$ cat config.mk
export PLATFORM = ihp-sg13g2
export DESIGN_NAME = byte_encode_stream
export DESIGN_NICKNAME = d
export VERILOG_FILES = /design/src/rtl/byte_encode_stream.sv
export SDC_FILE = /design/constraint.sdc
export NUM_CORES = 1
export LEC_CHECK = 0
export ABC_CLOCK_PERIOD_IN_PS = 3460
export BUFFER_PORTS_ARGS = -buffer_cell sg13g2_buf_2
export CAP_MARGIN = 40
export CORE_MARGIN = 20
export CORE_UTILIZATION = 30
export DETAILED_ROUTE_END_ITERATION = 7
export SLEW_MARGIN = 20
export SYNTH_ARGS = -nofsm -noshare
export SYNTH_HDL_FRONTEND = slang
export SYNTH_SLANG_ARGS = --single-unit
$ cat constraint.sdc
create_clock -name clk -period 3.46 [get_ports clk]
set_clock_uncertainty 0.15 [all_clocks]
set_input_delay 0.173 -clock clk [delete_from_list [all_inputs] [get_ports clk]]
set_output_delay 0.173 -clock clk [all_outputs]
set_load 0.01 [all_outputs]
$ cat src/rtl/byte_encode_stream.sv
// Streaming ByteEncode_d packer. It takes NUM_COEFFS coefficients, one per
// handshake, and emits the packed bit string one byte per handshake, LSB first.
// The width d is latched at start, so one instance serves every pk/ct path.
module byte_encode_stream #(
  parameter int NUM_COEFFS = 256,
  parameter int COEFF_W    = 16,
  parameter int Q          = 3329
) (
  input  logic               clk,
  input  logic               rst,
  input  logic               start,
  input  logic [3:0]         d_sel,
  output logic               busy,
  output logic               done,
  output logic               err,
  input  logic               coeff_valid,
  output logic               coeff_ready,
  input  logic [COEFF_W-1:0] coeff_data,
  output logic               byte_valid,
  input  logic               byte_ready,
  output logic [7:0]         byte_data,
  output logic               byte_last
);
  localparam int CW = $clog2(NUM_COEFFS + 1);
  localparam int BW = $clog2(NUM_COEFFS * 12 / 8 + 1);
  localparam logic signed [COEFF_W+1:0] QS = (COEFF_W + 2)'(Q);

  typedef enum logic [1:0] {IDLE, RUN, DONE} state_t;
  state_t state, state_nxt;

  logic [3:0]    d_q;
  logic [19:0]   acc;     // holds at most 7 leftover bits plus one 12-bit value
  logic [4:0]    cnt;
  logic [CW-1:0] taken;
  logic [BW-1:0] sent;
  logic [BW-1:0] last_idx;
  logic          d_ok, coeff_hs, byte_hs;
  logic [11:0]   val, mask;
  logic signed [COEFF_W+1:0] xs, xr;
  logic          unused_bits;

  assign d_ok     = (d_sel != 4'd0) && (d_sel <= 4'd12);
  assign coeff_hs = coeff_valid && coeff_ready;
  assign byte_hs  = byte_valid && byte_ready;
  assign last_idx = BW'((NUM_COEFFS / 8) * int'(d_q) - 1);

  // Coefficient mapping: d=12 reduces a value in (-Q, 2Q) into [0, Q); smaller d just masks.
  always_comb begin
    xs = {{2{coeff_data[COEFF_W-1]}}, coeff_data};
    if (xs < 0)        xr = xs + QS;
    else if (xs >= QS) xr = xs - QS;
    else               xr = xs;
    mask = (12'd1 << d_q) - 12'd1;
    val  = (d_q == 4'd12) ? xr[11:0] : (coeff_data[11:0] & mask);
  end
  assign unused_bits = ^xr[COEFF_W+1:12];

  // FSM state register
  always_ff @(posedge clk) begin
    if (rst) state <= IDLE;
    else     state <= state_nxt;
  end

  // FSM next state
  always_comb begin
    state_nxt = state;
    case (state)
      IDLE:    if (start && d_ok) state_nxt = RUN;
      RUN:     if (byte_hs && byte_last) state_nxt = DONE;
      DONE:    state_nxt = IDLE;
      default: state_nxt = IDLE;
    endcase
  end

  // FSM outputs and stream handshake signals
  always_comb begin
    busy        = (state == RUN);
    done        = (state == DONE);
    coeff_ready = (state == RUN) && (cnt < 5'd8) && (taken < CW'(NUM_COEFFS));
    byte_valid  = (state == RUN) && (cnt >= 5'd8);
    byte_last   = byte_valid && (sent == last_idx);
    byte_data   = acc[7:0];
  end

  // Datapath: the accumulator either absorbs a coefficient or drops a byte, never both
  always_ff @(posedge clk) begin
    if (rst) begin
      d_q   <= '0;
      acc   <= '0;
      cnt   <= '0;
      taken <= '0;
      sent  <= '0;
      err   <= 1'b0;
    end else begin
      err <= (state == IDLE) && start && !d_ok;
      if (state == IDLE && start && d_ok) begin
        d_q   <= d_sel;
        acc   <= '0;
        cnt   <= '0;
        taken <= '0;
        sent  <= '0;
      end else if (coeff_hs) begin
        acc   <= acc | (20'(val) << cnt);
        cnt   <= cnt + 5'(d_q);
        taken <= taken + 1'b1;
      end else if (byte_hs) begin
        acc  <= acc >> 8;
        cnt  <= cnt - 5'd8;
        sent <= sent + 1'b1;
      end
    end
  end
endmodule
==> results_tabular.tex, run 1 <==
\begin{tabular}{lr}
\hline
Metric & Value \\
\hline
\multicolumn{2}{l}{\textbf{Clocking}} \\
H-tree levels & 3 \\
Number of buffers on the longest clock path & 2 \\
Clock network latency to the later pin of the worst-skew pair & between 0.15 and 0.2 ns \\
Clock transition at path regs & approximately 0.030 ns \\
Master cell of the clock root buffer & sg13g2\_buf\_8 \\
Total number of clock tree sinks & 50 \\
Post-CTS setup buffer count & 0 \\
Number of buffers added by the clock tree synthesis step & 9 \\
Count of cells resized by post-cts repair & 0 \\
Clock tree from TritonCTS & built \\
Quantity of hold-fixing buffers added after cts & 0 \\
\multicolumn{2}{l}{\textbf{Synth}} \\
Post-Syn Area & 7624 µm² \\
Share of the synthesized area in the top cell type & around a third \\
Fraction of the yosys area taken by sequential cells & about a third \\
Average cell area after synthesis & 14.04 µm² \\
Biggest area consumer among synthesized cells & sg13g2\_dfrbpq\_1 \\
Area fraction in and, or, nand and nor cells after synthesis & approximately 30\% \\
Instance count of the mapped netlist & around 540 \\
Yosys warns & 1 \\
Largest family of logic cells by synthesized area & simple AND/OR/NAND/NOR gates \\
FF+latch count, synth & 50 \\
Compound-Gate Fraction of Synth Area & between 15 and 20\% \\
Number of distinct library cells after synthesis & 40 \\
Multiplexer share of the synthesized area & 7.354\% \\
Post-synthesis xor/xnor area fraction & between 5 and 6\% \\
Cells taking the most area after synthesis & sg13g2\_dfrbpq\_1 32\%, sg13g2\_nor2\_1 5.1\%, sg13g2\_o21ai\_1 4.8\% \\
\multicolumn{2}{l}{\textbf{Worst setup path}} \\
Chain of cells forming the critical path & nor2\_1, buf\_1, nand2\_1, a21o\_1, nor4\_2, nor2\_1, a221oi\_1, mux2\_1, a21oi\_2 \\
Most repeated library cell on the critical path & sg13g2\_nor2\_1 \\
Required arrival time at the worst endpoint & approximately 3.4 ns \\
Startpoint kind of the worst setup timing path & flip-flop \\
Crit-path max cell delay & 0.24 ns \\
Cell type group with the largest total delay on the critical path & simple AND/OR/NAND/NOR gates \\
Capturing element type of the critical path & flip-flop \\
CP max-delay cell & sg13g2\_nand2\_1 \\
Crit Path Class & reg -> reg \\
Critical path buffers and inverters & 1 \\
Top fanout value on the critical path & 8 \\
Worst endpoint data arrival time & between 1.5 and 2 ns \\
\multicolumn{2}{l}{\textbf{STA}} \\
RSZ-0062 raised after global routing & no \\
Rel. slew slack & between 80\% and 90\% \\
Pins over their slew limit & 0 \\
Final total negative setup slack & 0 ns \\
Final clock period utilization by the worst path & approximately three fifths \\
Hold Violations, Final & 0 \\
Total setup violations reported at the end of the flow & 0 \\
Worst Tran Pin Value & $\sim$0.40 ns \\
Max Clk Rate & roughly 490 MHz \\
Max-fanout violation count & 0 \\
Final worst slack & 1.411 ns \\
Final min period & 2.049 ns \\
\multicolumn{2}{l}{\textbf{Global route}} \\
Largest net degree at the start of global routing & 9 \\
Global-route usage over all layers & 5.089\% \\
Remaining global-route overflow & 0 \\
First-pass GRT wire length & about 24,000 µm \\
Antenna violations before repair & 0 \\
Vias in the first global route & 3,810 \\
\multicolumn{2}{l}{\textbf{Power}} \\
Combinational share of power & between 10 and 15\% \\
Leakage power & 1041 nW \\
Sw Ratio & between 10\% and 20\% \\
Sequential Power Share & between 60 and 70\% \\
Power dissipated by switching net loads & between 0.0002 and 0.00025 W \\
Internal power component & around 0.0010 W \\
Fraction of power consumed by the clock network & 26.4\% \\
Ratio of total power to cell area & 157.0 nW/µm² \\
IR Drop Worst-Case VDD & approximately 1.6 mV \\
\multicolumn{2}{l}{\textbf{Floorplanning}} \\
Number of rows in the core area & slightly above 40 \\
Die area & around 40,000 µm² \\
Vert. Die Dim & between 150 and 200 µm \\
CORE AREA & between 20,000 and 25,000 µm² \\
Initial Utilization & between 30\% and 40\% \\
\# Taps & 0 \\
IO Pins & 39 \\
Horizontal die dimension & 199.4 µm \\
\multicolumn{2}{l}{\textbf{Route}} \\
Pre-Repair DR Iteration Count & 4 \\
WL per Instance & 23.82 µm \\
Antenna viol nets, final & 0 \\
Vias & around 3,800 \\
Iter 0 DRT Violations & 192 \\
Detail-routed via count per cell & between 6 and 7 \\
Total Routed Length & 14,930 µm \\
Number of design rule violations left after detail routing & 0 \\
\multicolumn{2}{l}{\textbf{Final layout}} \\
Antenna cells & 0 \\
Most frequent standard cell in the layout excluding fill and tap cells & sg13g2\_nor2\_1 \\
Commonest non-fill, non-tap cells in the layout & 54 x sg13g2\_nor2\_1, 50 x sg13g2\_dfrbpq\_1, 50 x sg13g2\_tiehi \\
Final net count & between 600 and 700 \\
Area added between synthesis and finish & 8.210\% \\
Share of final-layout standard cells stronger than drive strength 1 & slightly below 10\% \\
\multicolumn{2}{l}{\textbf{Place}} \\
Placement-stage worst setup slack & about 1.4 ns \\
Placer's final routability congestion estimate & roughly 0.51 \\
Port-buffer cells & 38 \\
Half-perimeter wire length after detailed placement & 12,030 µm \\
\multicolumn{2}{l}{\textbf{Run status}} \\
Run status & finished clean \\
\multicolumn{2}{l}{\textbf{Run}} \\
Max capacitance violation total & 0 \\
\multicolumn{2}{l}{\textbf{Hold path}} \\
Worst min-delay path class & in -> reg \\
\hline
\end{tabular}
[final timing paths]
kind                                               to  cells after the start  slack [ns]                 start
worst max-delay path              acc[6]$_SDFFE_PP0P_                      9        1.41   d_q[1]$_SDFFE_PP0P_
worst min-delay path            state[1]$_SDFFE_PP0P_                      2        0.01                   rst
worst max register to register    acc[6]$_SDFFE_PP0P_                      9        1.41   d_q[1]$_SDFFE_PP0P_
worst min register to register   acc[19]$_SDFFE_PP0P_                      1        0.13  acc[19]$_SDFFE_PP0P_
[power by group through the flow]
stage	combinational, W	clock [W]	sequential, W
after detailed placement	0.000155	0	0.000805
after global placement	0.000154	0	0.000805
final	0.000157	0.000342	0.000797
after global routing	0.000173	0.000374	0.000797
after CTS	0.000155	0.000352	0.000797
after floorplan	0.000121	0	0.000801
[through the flow]
| step | hold slack [ns] | utilization [%] | cells | cell area, µm² | total power, W |
|---|---|---|---|---|---|
| after floorplan | 0.08129 | - | 592 | 7980 | 0.0009226 |
| after global placement | 0.1232 | 32.51 | 612 | 8005 | 0.0009583 |
| after global routing | 0.01175 | 33.51 | 627 | 8250 | 0.001345 |
| after CTS | 0.006451 | 33.51 | 627 | 8250 | 0.001304 |
| after detailed placement | 0.1240 | 32.51 | 612 | 8005 | 0.0009594 |
| final | 0.01357 | 33.51 | 627 | 8250 | 0.001296 |
[state kept, by name, indices dropped and copies added, names as in the netlist]
name / count
d_q: 4
cnt: 5
err: 1
acc: 20
sent: 9
state: 2
taken: 9
[cell families after synthesis]
| family | count (synthesis) |
|---|---|
| other | 1 |
| AOI/OAI and AO/OA | 112 |
| and+or+nand+nor | 245 |
| buffers and inverters | 86 |
| xor gates and xnor gates | 27 |
| muxes | 22 |
| DFF | 50 |
[metal layers]
layer	up-vias	share of wire (%)	wire (µm)	track usage (%)
Metal2	1719	54	8043	12.81
Metal5	-	0	0	0
Metal4	0	1.8	274	0
Metal1	2039	-	-	-
Metal3	69	44	6614	8.073
[cells in the mapped netlist, drive strengths merged]
cell type	n
a21o	12
a21oi	39
a221oi	10
a22oi	11
and2	21
and3	9
and4	9
buf	58
dfrbpq	50
inv	28
mux2	14
mux4	8
nand2	41
nand2b	11
nand3	18
nand3b	12
nand4	16
nor2	54
nor2b	11
nor3	17
nor4	12
o21ai	40
or2	11
or3	2
or4	1
tiehi	1
xnor2	14
xor2	13
[area by class of cell]
class	count	area, µm²
clock buffers	9	212.3
clock inverters	6	32.66
fillers	1665	16370
inverters	28	154.2
multi-input cells	406	4404
flip-flops and latches	50	2449
tie cells	50	362.9
repair buffers	78	635.0
No activity file was read; power rests on OpenSTA's default activity.
==> inputs of run 2 (changes only) <==
--- a/config.mk
+++ b/config.mk
@@ -5,7 +5,7 @@
 export SDC_FILE = /design/constraint.sdc
 export NUM_CORES = 1
 export LEC_CHECK = 0
-export ABC_CLOCK_PERIOD_IN_PS = 3460
+export ABC_CLOCK_PERIOD_IN_PS = 1700
 export BUFFER_PORTS_ARGS = -buffer_cell sg13g2_buf_2
 export CAP_MARGIN = 40
 export CORE_MARGIN = 20
==> constraint.sdc (replaced) <==
create_clock -name clk -period 1.7 [get_ports clk]
set_clock_uncertainty 0.15 [all_clocks]
set_input_delay 0.085 -clock clk [delete_from_list [all_inputs] [get_ports clk]]
set_output_delay 0.085 -clock clk [all_outputs]
set_load 0.01 [all_outputs]
==> results_tabular.tex, run 2 (synthesis gave the netlist of run 1 again) <==
\begin{tabular}{lr}
\hline
Metric & Value \\
\hline
\multicolumn{2}{l}{\textbf{Run status}} \\
Run status & finished clean \\
\multicolumn{2}{l}{\textbf{Floorplanning}} \\
Number of rows in the core area & between 40 and 50 \\
\# Taps & 0 \\
CORE AREA & approximately 25,000 µm² \\
IO Pins & 39 \\
Horizontal die dimension & 199.4 µm \\
Die area & between 30,000 and 40,000 µm² \\
Vert. Die Dim & 199.4 µm \\
Initial Utilization & $\sim$31\% \\
\multicolumn{2}{l}{\textbf{Worst setup path}} \\
Capturing element type of the critical path & flip-flop \\
Top fanout value on the critical path & 8 \\
Chain of cells forming the critical path & buf\_2, nor3\_1, nor2\_1, a21o\_1, nor4\_2, nor2\_1, a221oi\_1, buf\_2, buf\_1, o21ai\_1, nor2b\_1 \\
Startpoint kind of the worst setup timing path & flip-flop \\
Critical path buffers and inverters & 3 \\
Required arrival time at the worst endpoint & 1.61 ns \\
Crit Path Class & reg -> reg \\
Cell type group with the largest total delay on the critical path & simple AND/OR/NAND/NOR gates \\
CP max-delay cell & sg13g2\_nor4\_2 \\
Worst endpoint data arrival time & around 1.6 ns \\
Crit-path max cell delay & about 0.2 ns \\
\multicolumn{2}{l}{\textbf{Final layout}} \\
Filler cell count in the final layout & approximately 1,600 \\
Largest reg by FF count & acc \\
Sequential standard cell area & between 2000 and 2500 µm² \\
Largest register FFs & 20 \\
Commonest non-fill, non-tap cells in the layout & 113 x sg13g2\_buf\_1, 61 x sg13g2\_buf\_2, 52 x sg13g2\_nor2\_1 \\
Most frequent standard cell in the layout excluding fill and tap cells & sg13g2\_buf\_1 \\
Final core occ & between 30\% and 40\% \\
Antenna cells & 0 \\
Final net count & between 700 and 800 \\
Area added between synthesis and finish & 21.87\% \\
Registers with the most flip-flops & acc (20), sent (9), taken (9) \\
Share of final-layout standard cells stronger than drive strength 1 & between 10\% and 20\% \\
Area occupied by multi-input gates & between 4000 and 5000 µm² \\
\multicolumn{2}{l}{\textbf{Global route}} \\
Vias in the first global route & $\sim$4,300 \\
Antenna violations before repair & 0 \\
Remaining global-route overflow & 0 \\
Largest net degree at the start of global routing & 9 \\
First-pass GRT wire length & 26,500 µm \\
Global-route usage over all layers & $\sim$5.6\% \\
\multicolumn{2}{l}{\textbf{Route}} \\
Detail-routed via count per cell & around 5.7 \\
Number of design rule violations left after detail routing & 0 \\
WL per Instance & about 22 µm \\
Pre-Repair DR Iteration Count & 4 \\
Metal3 wire length & roughly 7000 µm \\
Detailed-routed wire length on Metal4 & $\sim$420 µm \\
Antenna viol nets, final & 0 \\
Iter 0 DRT Violations & between 200 and 300 \\
Detailed-routing wirelength on Metal2 & 8557 µm \\
Vias & around 4,200 \\
Total Routed Length & around 16,000 µm \\
\multicolumn{2}{l}{\textbf{STA}} \\
Final clock period utilization by the worst path & 99.32\% \\
Max-fanout violation count & 0 \\
Pins over their slew limit & 0 \\
Rel. slew slack & 90.09\% \\
Hold Violations, Final & 0 \\
Final total negative setup slack & 0 ns \\
RSZ-0062 raised after global routing & yes \\
Total setup violations reported at the end of the flow & 0 \\
Final min period & between 1.5 and 2 ns \\
Max Clk Rate & between 500 and 600 MHz \\
Worst Tran Pin Value & $\sim$0.25 ns \\
Final worst slack & roughly 0.012 ns \\
\multicolumn{2}{l}{\textbf{Power}} \\
Ratio of total power to cell area & slightly below 300 nW/µm² \\
IR Drop Worst-Case VDD & slightly above 3 mV \\
Sum of internal, switching and leakage power & around 0.0027 W \\
Leakage power & 982.2 nW \\
\multicolumn{2}{l}{\textbf{Clocking}} \\
Clock tree from TritonCTS & built \\
Number of buffers on the longest clock path & 2 \\
Master cell of the clock root buffer & sg13g2\_buf\_8 \\
Total number of clock tree sinks & 50 \\
Number of buffers added by the clock tree synthesis step & 9 \\
Clock transition at path regs & about 0.030 ns \\
H-tree levels & 3 \\
Clock network latency to the later pin of the worst-skew pair & approximately 0.18 ns \\
\multicolumn{2}{l}{\textbf{Place}} \\
Port-buffer cells & 38 \\
Placer's final routability congestion estimate & 0.5016 \\
Placement-stage worst setup slack & -0.1396 ns \\
Half-perimeter wire length after detailed placement & $\sim$13,000 µm \\
\multicolumn{2}{l}{\textbf{Hold path}} \\
Worst min-delay path class & in -> reg \\
\multicolumn{2}{l}{\textbf{Run}} \\
Max capacitance violation total & 0 \\
\hline
\end{tabular}
## run 2: changes by cell type in the layout (fill, tap and decap cells not counted), sizes merged
| cell | change |
|---|---|
| dlygate4sd3 | +5 |
| buf | +102 |
## run 2: per-stage QoR
step	cells	instance area, µm²	hold slack, ns
2_1_floorplan	592	8009	-0.006705
5_1_grt	734	9292	0.1277
3_5_place_dp	698	8684	0.1026
6_report	734	9292	0.1146
4_1_cts	721	9048	0.09825
3_3_place_gp	698	8684	0.1051
## run 2: cell type report
type / instances / share of cell area, %
tie: 50 / 3.905
clock buffer: 9 / 2.285
timing repair buffer: 185 / 17.09
inverter: 28 / 1.660
sequential: 50 / 26.40
clock inverter: 6 / 0.3515
multi-input combinational: 406 / 48.31
## run 2: where the power goes
group | total, W | internal (W) | switching, W
registers | 0.00162 | 0.00161 | 0.00000684
logic | 0.000404 | 0.000177 | 0.000226
clock network | 0.000697 | 0.000400 | 0.000296
## run 2: path summary, 6_finish.rpt
check,endpoint,depth (start not counted),slack (ns),start
worst min-delay path,err$_SDFF_PP0_,5,0.11,start
worst min register to register,acc[19]$_SDFFE_PP0P_,1,0.14,acc[19]$_SDFFE_PP0P_
worst max-delay path,acc[2]$_SDFFE_PP0P_,11,0.01,d_q[3]$_SDFFE_PP0P_
worst max register to register,acc[2]$_SDFFE_PP0P_,11,0.01,d_q[3]$_SDFFE_PP0P_
## run 2: worst register-to-register path: stages (launching register included)
cell             delay [ns]
sg13g2_dfrbpq_1        0.18
sg13g2_buf_2           0.11
sg13g2_nor3_1          0.19
sg13g2_nor2_1          0.07
sg13g2_a21o_1          0.13
sg13g2_nor4_2          0.20
sg13g2_nor2_1          0.07
sg13g2_a221oi_1        0.14
sg13g2_buf_2           0.12
sg13g2_buf_1           0.08
sg13g2_o21ai_1         0.06
sg13g2_nor2b_1         0.08
## run 2: timing repair
| item | CTS | global route |
|---|---|---|
| hold buffers | 5 | 0 |
| setup endpoints to repair | 12 | 27 |
| hold endpoints to repair | 5 | 0 |
| pin swaps | 3 | 26 |
| setup buffers | 3 | 14 |
| resized for setup | 3 | 28 |
## run 2: metal layers
metal / share of wire [%] / global-route usage, %
Metal2: 54 / 14.19
Metal3: 44 / 8.842
Metal4: 2.6 / 0.1013
Metal5: 0 / 0
==> inputs of run 3 (changes only) <==
--- a/config.mk
+++ b/config.mk
@@ -5,6 +5,7 @@
 export SDC_FILE = /design/constraint.sdc
 export NUM_CORES = 1
 export LEC_CHECK = 0
+export ABC_AREA = 1
 export ABC_CLOCK_PERIOD_IN_PS = 1700
 export BUFFER_PORTS_ARGS = -buffer_cell sg13g2_buf_2
 export CAP_MARGIN = 40
==> constraint.sdc (replaced) <==
create_clock -name clk -period 1.7 [get_ports clk]
set_clock_uncertainty 0.15 [all_clocks]
set_input_delay 0.34 -clock clk [delete_from_list [all_inputs] [get_ports clk]]
set_output_delay 0.34 -clock clk [all_outputs]
set_load 0.01 [all_outputs]
==> results_tabular.tex, run 3 <==
\begin{tabular}{lr}
\hline
Metric & Value \\
\hline
\multicolumn{2}{l}{\textbf{Run status}} \\
Run status & complete, but fails checks \\
Violated checks & setup timing \\
\multicolumn{2}{l}{\textbf{Clocking}} \\
Quantity of hold-fixing buffers added after cts & 0 \\
Total number of clock tree sinks & 50 \\
Number of buffers on the longest clock path & 2 \\
Clock network latency to the later pin of the worst-skew pair & $\sim$0.18 ns \\
Clock transition at path regs & roughly 0.03 ns \\
Master cell of the clock root buffer & sg13g2\_buf\_8 \\
Number of buffers added by the clock tree synthesis step & 9 \\
Clock tree from TritonCTS & built \\
H-tree levels & 3 \\
\multicolumn{2}{l}{\textbf{Final layout}} \\
Final net count & roughly 840 \\
Most frequent standard cell in the layout excluding fill and tap cells & sg13g2\_buf\_1 \\
Largest register FFs & 20 \\
Commonest non-fill, non-tap cells in the layout & 109 x sg13g2\_buf\_1, 91 x sg13g2\_nand3\_1, 89 x sg13g2\_nand2\_1 \\
Filler-free cell count of the finished design & 814 \\
Antenna cells & 0 \\
Area added between synthesis and finish & 26.50\% \\
Final core occ & roughly 39\% \\
Share of final-layout standard cells stronger than drive strength 1 & 21.62\% \\
Registers with the most flip-flops & acc (20), sent (9), taken (9) \\
Largest reg by FF count & acc \\
\multicolumn{2}{l}{\textbf{STA}} \\
Hold Violations, Final & 0 \\
Worst hold slack after final layout & 0.1438 ns \\
Worst Tran Pin Value & approximately 0.38 ns \\
Final clock period utilization by the worst path & 114.6\% \\
Final min period & slightly below 2 ns \\
Max Clk Rate & between 500 and 600 MHz \\
Pins over their slew limit & 0 \\
Final worst slack & -0.2480 ns \\
Total setup violations reported at the end of the flow & 20 \\
Max-fanout violation count & 0 \\
Rel. slew slack & roughly 85\% \\
RSZ-0062 raised after global routing & yes \\
\multicolumn{2}{l}{\textbf{Synth}} \\
Yosys warns & 1 \\
Largest family of logic cells by synthesized area & simple AND/OR/NAND/NOR gates \\
Fraction of the yosys area taken by sequential cells & between 30\% and 40\% \\
Number of distinct library cells after synthesis & 29 \\
Cells taking the most area after synthesis & sg13g2\_dfrbpq\_1 33\%, sg13g2\_nand2\_1 13\%, sg13g2\_nand3\_1 11\% \\
Instance count of the mapped netlist & 616 \\
Share of the synthesized area in the top cell type & between 30\% and 40\% \\
FF+latch count, synth & 50 \\
Compound-Gate Fraction of Synth Area & 12.71\% \\
Post-Syn Area & about 7300 µm² \\
Library cell with the highest instance count after synthesis & sg13g2\_nand2\_1 \\
Average cell area after synthesis & $\sim$12 µm² \\
Post-synthesis xor/xnor area fraction & 1.982\% \\
Area fraction in and, or, nand and nor cells after synthesis & just over 40\% \\
Most numerous cell types in the synthesized netlist & 127 x sg13g2\_nand2\_1, 91 x sg13g2\_nand3\_1, 59 x sg13g2\_nor2\_1 \\
Multiplexer share of the synthesized area & 0\% \\
Biggest area consumer among synthesized cells & sg13g2\_dfrbpq\_1 \\
Primary flip-flop cell chosen by synthesis mapping & sg13g2\_dfrbpq\_1 \\
\multicolumn{2}{l}{\textbf{Route}} \\
Pre-Repair DR Iteration Count & 4 \\
Detailed-routing wirelength on Metal2 & around 8400 µm \\
Iter 0 DRT Violations & around 180 \\
Metal3 wire length & $\sim$7100 µm \\
Antenna viol nets, final & 0 \\
Detailed-routed wire length on Metal4 & around 380 µm \\
WL per Instance & slightly below 20 µm \\
Detail-routed via count per cell & 5.229 \\
Vias & approximately 4,300 \\
Number of design rule violations left after detail routing & 0 \\
Total Routed Length & 15,880 µm \\
\multicolumn{2}{l}{\textbf{Place}} \\
Port-buffer cells & 38 \\
Placer's final routability congestion estimate & 0.4900 \\
Half-perimeter wire length after detailed placement & about 13,000 µm \\
Cell Count Post-Placement & 772 \\
\multicolumn{2}{l}{\textbf{Power}} \\
Sum of internal, switching and leakage power & approximately 0.0028 W \\
IR Drop Worst-Case VDD & around 6.1 mV \\
Leakage power & 918.6 nW \\
Ratio of total power to cell area & approximately 310 nW/µm² \\
\multicolumn{2}{l}{\textbf{Hold path}} \\
Worst min-delay path class & reg -> reg \\
Cell depth of the worst hold path & 1 \\
\multicolumn{2}{l}{\textbf{Floorplanning}} \\
Initial Utilization & 31.05\% \\
Vert. Die Dim & 196.3 µm \\
Horizontal die dimension & just under 200 µm \\
CORE AREA & roughly 24,000 µm² \\
Die area & 38,520 µm² \\
\# Taps & 0 \\
Number of rows in the core area & 40 \\
IO Pins & 39 \\
\multicolumn{2}{l}{\textbf{Global route}} \\
Antenna violations before repair & 0 \\
First-pass GRT wire length & around 26,000 µm \\
Remaining global-route overflow & 0 \\
Vias in the first global route & about 4,300 \\
Largest net degree at the start of global routing & 9 \\
Global-route usage over all layers & 5.670\% \\
\multicolumn{2}{l}{\textbf{Worst setup path}} \\
Top fanout value on the critical path & 6 \\
Required arrival time at the worst endpoint & 1.61 ns \\
Startpoint kind of the worst setup timing path & input pin \\
Worst endpoint data arrival time & about 1.9 ns \\
R2R depth & 18 \\
Setup slack of the most critical reg-to-reg path & -0.06 ns \\
Capturing element type of the critical path & flip-flop \\
Crit Path Class & in -> reg \\
\multicolumn{2}{l}{\textbf{Run}} \\
Max capacitance violation total & 0 \\
\hline
\end{tabular}
run 3: cell count changes after synthesis, moves of 12 or more:
| cell | change |
|---|---|
| sg13g2_and2_1 | -19 |
| sg13g2_buf_1 | -12 |
| sg13g2_inv_1 | +25 |
| sg13g2_mux2_1 | -13 |
| sg13g2_nand2_1 | +86 |
| sg13g2_nand2_2 | +18 |
| sg13g2_nand3_1 | +73 |
run 3: cells by family (layout without fill, tap and decap cells):
kind of cell / count (synthesis) / after routing
AO/OA/AOI/OAI: 96 / 96
AND/OR/NAND/NOR: 358 / 358
buffers and inverters: 101 / 250
XOR/XNOR: 10 / 10
flip-flops: 50 / 50
other: 1 / 50
run 3: repair_timing:
item	4_1_cts	5_1_grt
resized for setup	45	37
pin swaps	50	46
cloned	0	0
setup buffers	19	9
setup endpoints to repair	23	28
run 3: final cells by class:
type                            count  area [µm²]
Fill cell                        1592       14320
Multi-Input combinational cell    464        4278
Sequential cell                    50        2449
Timing Repair Buffer              174        1566
Inverter                           61       364.7
Tie cell                           50       362.9
Clock buffer                        9       212.3
Clock inverter                      6       32.66
run 3: through the flow:
stage | instance area [µm²] | setup WS (ns) | TNS (ns)
finish | 9266 | -0.2480 | -4.271
global route | 9266 | -0.4214 | -7.696
CTS | 9057 | -0.2173 | -3.486
detailed placement | 8412 | -0.4466 | -8.086
global placement | 8412 | -0.4161 | -7.711
floorplan | 7715 | -0.2161 | -3.285
run 3: worst paths after layout:
kind	start	end
worst max-delay path	coeff_data[1]	acc[10]$_SDFFE_PP0P_
worst min-delay path	sent[8]$_SDFFE_PP0P_	sent[8]$_SDFFE_PP0P_
worst max register to register	d_q[0]$_SDFFE_PP0P_	acc[19]$_SDFFE_PP0P_
worst min register to register	sent[8]$_SDFFE_PP0P_	sent[8]$_SDFFE_PP0P_
run 3: worst max-delay path, stage by stage:
cell and delay [ns]:
sg13g2_buf_8 0.05, sg13g2_nor2_2 0.03, sg13g2_nand2_2 0.04, sg13g2_nor2_2 0.04, sg13g2_nand2_2 0.04, sg13g2_nand2_2 0.05, sg13g2_nand2_2 0.03, sg13g2_nand3_1 0.13
sg13g2_nand2_2 0.11, sg13g2_buf_2 0.10, sg13g2_nand2_2 0.05, sg13g2_buf_1 0.07, sg13g2_o21ai_1 0.04, sg13g2_nand2_1 0.08, sg13g2_nand2_2 0.05, sg13g2_nand2_2 0.05
sg13g2_nand2_2 0.04, sg13g2_nand3_1 0.13, sg13g2_nand3_1 0.10, sg13g2_nand3_1 0.08, sg13g2_nand2_1 0.05, sg13g2_nand2_1 0.06, sg13g2_a21oi_2 0.07
run 3: routing by layer:
metal	share of wire, %	vias up	track usage [%]
Metal1	-	2385	-
Metal2	53	1820	13.63
Metal3	44	51	9.391
Metal4	2.4	0	0.1377
Metal5	0	-	0
run 3: power breakdown:
part	internal, W	switching, W
Sequential	0.00164	0.0000148
Clock	0.000400	0.000306
Combinational	0.000193	0.000286
